`src/rtl/clock_set_ctrl.sv`:
```
// clock_set_ctrl
// Time-setting controller for the digital clock. Sits between the two
// front-panel buttons (MODE, INC) and the sec/min/hour/day counter chain.
// MODE steps RUN -> SEC -> MIN -> HOUR -> DAY -> RUN. INC (pressed or held)
// pulses the counter selected by the current edit state. An edit state with
// no activity for TIMEOUT_S seconds falls back to RUN.
//
// Ports:
//   clk       system clock
//   rst       asynchronous active-high reset
//   tick_1hz  one-cycle 1 Hz enable, synchronous to clk
//   btn_mode  raw MODE button (active-high, asynchronous)
//   btn_inc   raw INC button (active-high, asynchronous)
//   run_en    1 = counters advance on tick_1hz, 0 = counting frozen
//   inc_sec   one-cycle increment pulse to the seconds counter
//   inc_min   one-cycle increment pulse to the minutes counter
//   inc_hour  one-cycle increment pulse to the hours counter
//   inc_day   one-cycle increment pulse to the days counter
//   edit_sel  0 = RUN, 1 = SEC, 2 = MIN, 3 = HOUR, 4 = DAY
//   blink     display blank flag for the field being edited
module clock_set_ctrl #(
  parameter int DEB_CYCLES    = 4,
  parameter int REPEAT_CYCLES = 16,
  parameter int TIMEOUT_S     = 3
) (
  input  logic       clk,
  input  logic       rst,
  input  logic       tick_1hz,
  input  logic       btn_mode,
  input  logic       btn_inc,
  output logic       run_en,
  output logic       inc_sec,
  output logic       inc_min,
  output logic       inc_hour,
  output logic       inc_day,
  output logic [2:0] edit_sel,
  output logic       blink
);

  localparam int DW = $clog2(DEB_CYCLES);
  localparam int RW = $clog2(REPEAT_CYCLES);

  typedef enum logic [2:0] {
    ST_RUN  = 3'd0,
    ST_SEC  = 3'd1,
    ST_MIN  = 3'd2,
    ST_HOUR = 3'd3,
    ST_DAY  = 3'd4
  } state_t;

  // Button bit 0 is MODE, bit 1 is INC.
  logic [1:0]    sync1;
  logic [1:0]    sync2;
  logic [1:0]    deb;
  logic [1:0]    deb_d;
  logic [1:0]    press;
  logic [DW-1:0] deb_cnt [2];

  state_t        state;
  state_t        next_state;
  logic          entry;
  logic [RW-1:0] rcnt;
  logic [7:0]    idle_cnt;
  logic          rep_fire;
  logic          inc_fire;

  logic          press_mode;
  logic          press_inc;
  logic          deb_inc;

  assign press_mode = press[0];
  assign press_inc  = press[1];
  assign deb_inc    = deb[1];

  // Synchronize, debounce and edge-detect both buttons. A level change is
  // accepted only after DEB_CYCLES consecutive differing samples; press is a
  // registered pulse on the rising edge of the debounced level.
  always_ff @(posedge clk or posedge rst) begin
    if (rst) begin
      sync1      <= '0;
      sync2      <= '0;
      deb        <= '0;
      deb_d      <= '0;
      press      <= '0;
      deb_cnt[0] <= '0;
      deb_cnt[1] <= '0;
    end else begin
      sync1 <= {btn_inc, btn_mode};
      sync2 <= sync1;
      deb_d <= deb;
      press <= deb & ~deb_d;
      for (int i = 0; i < 2; i++) begin
        if (sync2[i] == deb[i]) begin
          deb_cnt[i] <= '0;
        end else if (deb_cnt[i] == DW'(DEB_CYCLES - 1)) begin
          deb[i]     <= sync2[i];
          deb_cnt[i] <= '0;
        end else begin
          deb_cnt[i] <= deb_cnt[i] + DW'(1);
        end
      end
    end
  end

  // Next state and increment request. A mode press beats a simultaneous inc
  // press, and any inc press or repeat beats the idle timeout.
  always_comb begin
    next_state = state;
    rep_fire   = 1'b0;
    inc_fire   = 1'b0;
    if (state != ST_RUN) begin
      rep_fire = deb_inc && !press_inc && !press_mode &&
                 (rcnt == RW'(REPEAT_CYCLES - 1));
      inc_fire = (press_inc && !press_mode) || rep_fire;
    end
    if (press_mode) begin
      case (state)
        ST_RUN:  next_state = ST_SEC;
        ST_SEC:  next_state = ST_MIN;
        ST_MIN:  next_state = ST_HOUR;
        ST_HOUR: next_state = ST_DAY;
        default: next_state = ST_RUN;
      endcase
    end else if ((state != ST_RUN) && !inc_fire && tick_1hz &&
                 (idle_cnt == 8'(TIMEOUT_S - 1))) begin
      next_state = ST_RUN;
    end
  end

  // State register plus the repeat and idle counters that depend on it.
  always_ff @(posedge clk or posedge rst) begin
    if (rst) begin
      state    <= ST_RUN;
      entry    <= 1'b0;
      rcnt     <= '0;
      idle_cnt <= '0;
    end else begin
      state <= next_state;
      entry <= (next_state != state);

      if ((state == ST_RUN) || (next_state == ST_RUN) || !deb_inc ||
          press_inc || rep_fire) begin
        rcnt <= '0;
      end else begin
        rcnt <= rcnt + RW'(1);
      end

      if ((state == ST_RUN) || (next_state != state) || press_inc ||
          press_mode || rep_fire) begin
        idle_cnt <= '0;
      end else if (tick_1hz) begin
        idle_cnt <= idle_cnt + 8'd1;
      end
    end
  end

  // Registered outputs follow the current state, so they settle one cycle
  // after a state change. entry marks the first cycle in a new state and is
  // used to restart the blink phase for the newly selected field.
  always_ff @(posedge clk or posedge rst) begin
    if (rst) begin
      run_en   <= 1'b1;
      edit_sel <= 3'd0;
      blink    <= 1'b0;
      inc_sec  <= 1'b0;
      inc_min  <= 1'b0;
      inc_hour <= 1'b0;
      inc_day  <= 1'b0;
    end else begin
      run_en   <= (state == ST_RUN);
      edit_sel <= state;
      inc_sec  <= inc_fire && (state == ST_SEC);
      inc_min  <= inc_fire && (state == ST_MIN);
      inc_hour <= inc_fire && (state == ST_HOUR);
      inc_day  <= inc_fire && (state == ST_DAY);
      if ((state == ST_RUN) || entry) begin
        blink <= 1'b0;
      end else if (tick_1hz) begin
        blink <= ~blink;
      end
    end
  end

endmodule

```
`config.mk`:
```
export PLATFORM = asap7
export DESIGN_NAME = clock_set_ctrl
export DESIGN_NICKNAME = d
export VERILOG_FILES = /design/src/rtl/clock_set_ctrl.sv
export SDC_FILE = /design/constraint.sdc
export NUM_CORES = 1
export LEC_CHECK = 0
export BUFFER_PORTS_ARGS = -buffer_cell BUFx2_ASAP7_75t_R
export CORE_MARGIN = 1
export CORE_UTILIZATION = 59
export CORNER = TC
export CTS_CLUSTER_DIAMETER = 20
export CTS_CLUSTER_SIZE = 30
export DETAILED_ROUTE_END_ITERATION = 8
export PLACE_DENSITY = 0.77
export SLEW_MARGIN = 20
export SYNTH_ARGS = -nofsm -noshare
export SYNTH_HDL_FRONTEND = slang
export SYNTH_SLANG_ARGS = --single-unit
```
`constraint.sdc`:
```
# times in ps, capacitances in fF
create_clock -name clk -period 350 [get_ports clk]
set_clock_uncertainty 15 [all_clocks]
set_input_delay 52.5 -clock clk [delete_from_list [all_inputs] [get_ports clk]]
set_output_delay 52.5 -clock clk [all_outputs]
set_load 2 [all_outputs]
```
==> impl_metrics.ini, run 1 <==
[finish]
layout.nets = 207
n_antenna_cell = 0
mostFrequentLayoutCells = DFFASRHQNx1 (39), TIEHIx1 (39), INVx1 (22), BUFx2 (22), AND2x2 (10)
syn_to_final_growth_pct = 21.1
layout-drive-gt1-share = 0.342
fillers = 186

[cts]
cts_tree = done
numCtsBuffers = 5
cts-root-buf = BUFx2
clock_tree.buffer_depth = 2
cts.sinks = 39
worstSkewPairLatency_ps = 52
htreeDepth = 2
clk_pin_slew_ps = 32
cts_setup_buffers = 0

[setup_path]
crit_top_cell = OR3x1
cpLargestDelayFamily = simple AND/OR/NAND/NOR gates
path_buf_inv = 0
worst-r2r-cell-count = 5
critPathSlowestCell = DFFASRHQNx1
critPathKind = reg2reg
end_kind = flip-flop
cp.required_ps = 370
startpoint_type = flip-flop
max_stage_delay_ps = 77
crit_arrival_ps = 333
r2r_slack_ps = 37
crit_start = rcnt[0]$_DFF_PP0_
r2r_start = rcnt[0]$_DFF_PP0_
crit_fanout = 8
crit_path_cell_trace = OR3x1, OR3x1, OR4x1, NAND2x2, AND4x2
r2r-end = idle_cnt[1]$_DFFE_PP0P_

[floorplanning]
core_um2 = 39.6
start_util = 0.620
fp.dieW_um = 8.45
fp-row-count = 23
die_h_um = 8.45
ios = 14
die_area_um2 = 71.4

[grt]
grt_pass1_vias = 1314
grt_max_degree = 22
grt_pass1_wl_um = 590
overflow = 0
track_usage = 0.0685

[sta]
finalSetupViolations = 0
period_share = 0.895
rsz0062_at_grt = false
fin_tns_setup_ps = 0
slew_headroom = 0.801
worst_slew_pin_slew_ps = 63.6
max_freq_mhz = 3190
maxSlewViolCount = 0
period_minus_slack_ps = 313
timing_hold_violations_final = 0

[yosys]
synth_seq_area_share = 0.602
synthCells = 138
async_flop_share = 1.00
yosys_register_bits = 39
synth_cell_types = 26
syn_area_um2 = 24.5
synth.avg_cell_area_um2 = 0.178
yosysWarnings = 1
synthFlopType = DFFASRHQNx1

[detailed_routing]
wl_per_cell_um = 1.37
ant_nets = 0
vias_per_cell = 5.62
drtIter0Drc = 29
drt_pass1_iterations = 3
drt_wl_total_um = 339
vias = 1393
drcViolationCount = 0

[run]
maxCapViolCount = 0

[place]
hpwl_um = 261
port_buffers = 13
place.gp.congestion = 0.512

[pwr]
p_leak_nw = 17.5
finalPower_mw = 0.433
vdd_drop_max_uv = 4910
p_per_area_nw_per_um2 = 14600

[outcome]
outcome = finished clean

[hold_path]
hp-class = in2async
## Yosys cell counts, drive strengths merged (2+ instances only)
master	number	area share
NOR2	9	0.044
OAI21	6	0.029
AO21	2	0.0083
OA211	6	0.029
OR4	2	0.0083
AND4	8	0.034
INV	23	0.042
XOR2	8	0.052
AND2	10	0.036
OR3	5	0.018
AOI21	2	0.0095
XNOR2	5	0.033
AO32	2	0.010
DFFASRHQN	39	0.60
AND3	4	0.014
## worst min-delay path, cell delays in order
cell and delay, ps:
BUFx2 15, INVx1 9, BUFx3 34
## how the worst max path moves through the flow
stage,to,slack [ps],cells after the start
final,idle_cnt[1]$_DFFE_PP0P_,37,5
after global routing,idle_cnt[1]$_DFFE_PP0P_,29,5
after CTS,idle_cnt[1]$_DFFE_PP0P_,38,5
after detailed placement,idle_cnt[1]$_DFFE_PP0P_,43,5
after global placement,idle_cnt[3]$_DFFE_PP0P_,48,5
after floorplan,idle_cnt[3]$_DFFE_PP0P_,55,5
## where the power goes
group          internal (mW)  total (mW)  leakage (nW)  switching [mW]
logic                 0.0863       0.169          10.4          0.0826
registers              0.155       0.189          6.20          0.0337
clock network         0.0360      0.0751         0.887          0.0390
## metrics by stage
stage          utilization  cells  hold slack, ps  instance area (µm²)  worst slack (ps)
3_3_place_gp         0.725    237            32.9                 28.7              48.2
2_1_floorplan            -    176            27.1                 26.2              54.8
5_1_grt              0.751    248            3.01                 29.7              28.8
6_report             0.751    248            7.03                 29.7              36.6
3_5_place_dp         0.725    237            32.9                 28.7              42.6
4_1_cts              0.751    248            5.94                 29.7              38.0
## kinds of logic after synthesis
group           synth area share
simple gates               0.172
flops                      0.602
buf+inv                   0.0446
compound gates            0.0945
xor+xnor                  0.0850
other cells              0.00178
## sequential cells by signal, summed over array words and instances (netlist names), 2 cells and up
| signal | flops |
|---|---|
| sync1 | 2 |
| state | 3 |
| deb_cnt | 4 |
| edit_sel | 3 |
| rcnt | 4 |
| idle_cnt | 8 |
| deb_d | 2 |
| sync2 | 2 |
| deb | 2 |
| press | 2 |
## per-layer routing
| metal | share of wire | global-route usage | wire length (µm) | up-vias |
|---|---|---|---|---|
| M1 | - | - | - | 540 |
| M2 | 0.34 | 0.143 | 115 | 777 |
| M3 | 0.53 | 0.138 | 180 | 66 |
| M4 | 0.10 | 0.0318 | 34 | 10 |
| M5 | 0.024 | 0.0258 | 8 | 0 |
| M6 | 0 | 0 | 0 | 0 |
| M7 | 0 | 0 | 0 | - |
## timing repair
action | CTS | global route
hold buffers | 4 | 0
hold endpoints to repair | 2 | 0
endpoints found under the setup margin | 0 | 0
resized for setup | 0 | 0
## layout make-up
cell class	count	area, µm²	share of cell area
flip-flops and latches	39	14.8	0.498
multi-input cells	74	8.62	0.290
tie cells	39	1.71	0.0574
repair buffers	20	1.50	0.0505
well taps	46	1.34	0.0451
inverters	23	1.02	0.0343
clock buffers	7	0.744	0.0250
Power figures use the tool's default switching activity.
==> run 2: changes to the inputs <==
- ABC_AREA: default -> 1
- CORE_UTILIZATION: 59 -> 60
- PLACE_DENSITY: 0.77 -> 0.78
==> run 2 against run 1 <==
Combinational power increased by 28%. Setup slack got worse by 13 ps. Utilization increased by 0.34 points. Register-to-register slack got worse by 13 ps. Power increased by 11%. Sequential cell count unchanged. Highest routed layer unchanged. Clock power increased by 5.5%. Largest cell class unchanged. Die area increased by 8.8%. Critical path type unchanged. Synthesized cell count increased by 28%.
==> impl_metrics.ini, run 2 <==
[cts]
clk_pin_slew_ps = 36
numCtsBuffers = 5
worstSkewPairLatency_ps = 53
htreeDepth = 2
cts_tree = done
cts.sinks = 39
clock_tree.buffer_depth = 2
cts-root-buf = BUFx2

[yosys]
async_flop_share = 1.00
synthTopCellsByArea = DFFASRHQNx1 (53%), NOR3x1 (5.8%), INVx1 (5.2%)
synthCells = 176
yosysWarnings = 1
synth.avg_cell_area_um2 = 0.158
syn_area_um2 = 27.8
synth_top_area_share = 0.531
synth_seq_area_share = 0.531
yosys_register_bits = 39
yosysMostFrequentCell = DFFASRHQNx1
synthFlopType = DFFASRHQNx1
synth_cell_types = 24
ys_top_cells_by_count = DFFASRHQNx1 (39), INVx1 (33), NOR2x1 (16), NAND2x1 (14), OAI21x1 (11)
yosysTopAreaCell = DFFASRHQNx1

[setup_path]
crit_arrival_ps = 345
cp.required_ps = 368
startpoint_type = flip-flop
critPathKind = reg2reg
r2r_start = state[0]$_DFF_PP0_
r2r_slack_ps = 24
r2r-end = idle_cnt[7]$_DFFE_PP0P_
end_kind = flip-flop
critPathSlowestCell = DFFASRHQNx1
crit_path_cell_trace = NAND2x2, OAI21x1, OAI21x1, OAI21x1, NAND3x1, NAND3x2, NOR3x1
worst-r2r-cell-count = 7
crit_fanout = 9
crit_top_cell = OAI21x1
max_stage_delay_ps = 90

[grt]
grt_pass1_wl_um = 678
overflow = 0
grt_pass1_vias = 1559
track_usage = 0.0687
grt_max_degree = 23

[place]
port_buffers = 13
pre_cts_ws_ps = 29.7
hpwl_um = 309
place.gp.congestion = 0.488

[sta]
period_share = 0.932
rsz0062_at_grt = false
fin_tns_setup_ps = 0
slew_headroom = 0.646
period_minus_slack_ps = 326
timing_hold_violations_final = 0
worst_slew_pin_slew_ps = 113
setup_ws_ps = 23.9
maxSlewViolCount = 0
finalSetupViolations = 0
max_freq_mhz = 3070
timing.hold.ws_ps = 4.59

[pwr]
finalPower_mw = 0.480
vdd_drop_max_uv = 4160
p_per_area_nw_per_um2 = 14500
p_leak_nw = 19.6

[finish]
layout.nets = 243
n_antenna_cell = 0
syn_to_final_growth_pct = 18.5
mostFrequentLayoutCells = DFFASRHQNx1 (39), TIEHIx1 (39), INVx1 (33)
fillers = 219
layout-drive-gt1-share = 0.243
largest-register = idle_cnt
largestRegisters = idle_cnt: 8 flops, deb_cnt: 4 flops, rcnt: 4 flops
largest_register_ffs = 8

[detailed_routing]
drt_wl_total_um = 384
wl_per_cell_um = 1.34
ant_nets = 0
vias_per_cell = 5.48
drcViolationCount = 0
drt_pass1_iterations = 3
drtIter0Drc = 32
vias = 1572

[floorplanning]
fp-row-count = 24
start_util = 0.637
fp.dieW_um = 8.81
core_um2 = 43.7
die_h_um = 8.81
die_area_um2 = 77.7
ios = 14

[run]
maxCapViolCount = 0

[outcome]
outcome = finished clean

[hold_path]
hp-class = in2async
-- run 2: cell types whose count changed in the layout (fill, tap and decap cells not counted), moves of 5 or more --
cell,before,now
NAND2x1,0,14
OA211x2,6,0
NOR3x1,0,10
NOR2x1,4,16
INVx1,22,33
OAI21x1,6,11
-- run 2: worst max-delay path by stage --
stage	startpoint	to	slack [ps]	cells after the start
final	state[0]$_DFF_PP0_	idle_cnt[7]$_DFFE_PP0P_	24	7
after global routing	state[0]$_DFF_PP0_	idle_cnt[7]$_DFFE_PP0P_	15	7
after CTS	state[0]$_DFF_PP0_	idle_cnt[7]$_DFFE_PP0P_	28	7
after detailed placement	state[0]$_DFF_PP0_	idle_cnt[1]$_DFFE_PP0P_	30	7
after global placement	state[0]$_DFF_PP0_	rcnt[3]$_DFF_PP0_	39	8
after floorplan	state[0]$_DFF_PP0_	idle_cnt[0]$_DFFE_PP0P_	50	7
-- run 2: cell type report --
class | count | area [µm²] | share of cell area
flip-flops and latches | 39 | 14.8 | 0.448
multi-input cells | 98 | 11.2 | 0.339
tie cells | 39 | 1.71 | 0.0517
inverters | 36 | 1.68 | 0.0508
repair buffers | 19 | 1.41 | 0.0429
well taps | 48 | 1.40 | 0.0424
clock buffers | 7 | 0.744 | 0.0225
clock inverters | 1 | 0.0729 | 0.00221
-- run 2: critical path, delay by kind of cell (launching register included) --
| family | cells | cell delay (ps) |
|---|---|---|
| and+or+nand+nor | 4 | 116 |
| AOI/OAI and AO/OA | 3 | 81 |
| DFF | 1 | 90 |
-- run 2: logic make-up after synthesis --
group                     synth area share
other                              0.00157
AOI/OAI and AO/OA                   0.0670
DFF                                  0.531
and+or+nand+nor                      0.277
xor gates and xnor gates            0.0576
buffers and inverters               0.0654
-- run 2: timing repair --
item,4_1_cts,5_1_grt
gates resized for setup,0,0
hold buffers,4,0
setup endpoints to repair,0,0
setup buffers,0,0
hold endpoints to repair,2,0
-- run 2: report_power, final --
group | leakage, nW | internal, mW | switching, mW
registers | 6.09 | 0.151 | 0.0333
clock network | 0.964 | 0.0372 | 0.0420
logic | 12.5 | 0.0748 | 0.141
-- run 2: layer usage --
layer  routed length [µm]  share of wire  global-route usage  up-vias
M7                      0              0                   0        -
M6                      0              0                   0        0
M5                      6          0.016              0.0161        0
M4                     26          0.068              0.0277       11
M3                    210           0.55               0.149       64
M2                    140           0.36               0.141      878
M1                      -              -                   -      619
-- run 2: through the flow --
stage           util  cell area, µm²  cells
3_3_place_gp   0.729            31.9    275
5_1_grt        0.754            33.0    287
2_1_floorplan      -            29.5    214
4_1_cts        0.754            33.0    287
3_5_place_dp   0.729            31.9    275
6_report       0.754            33.0    287
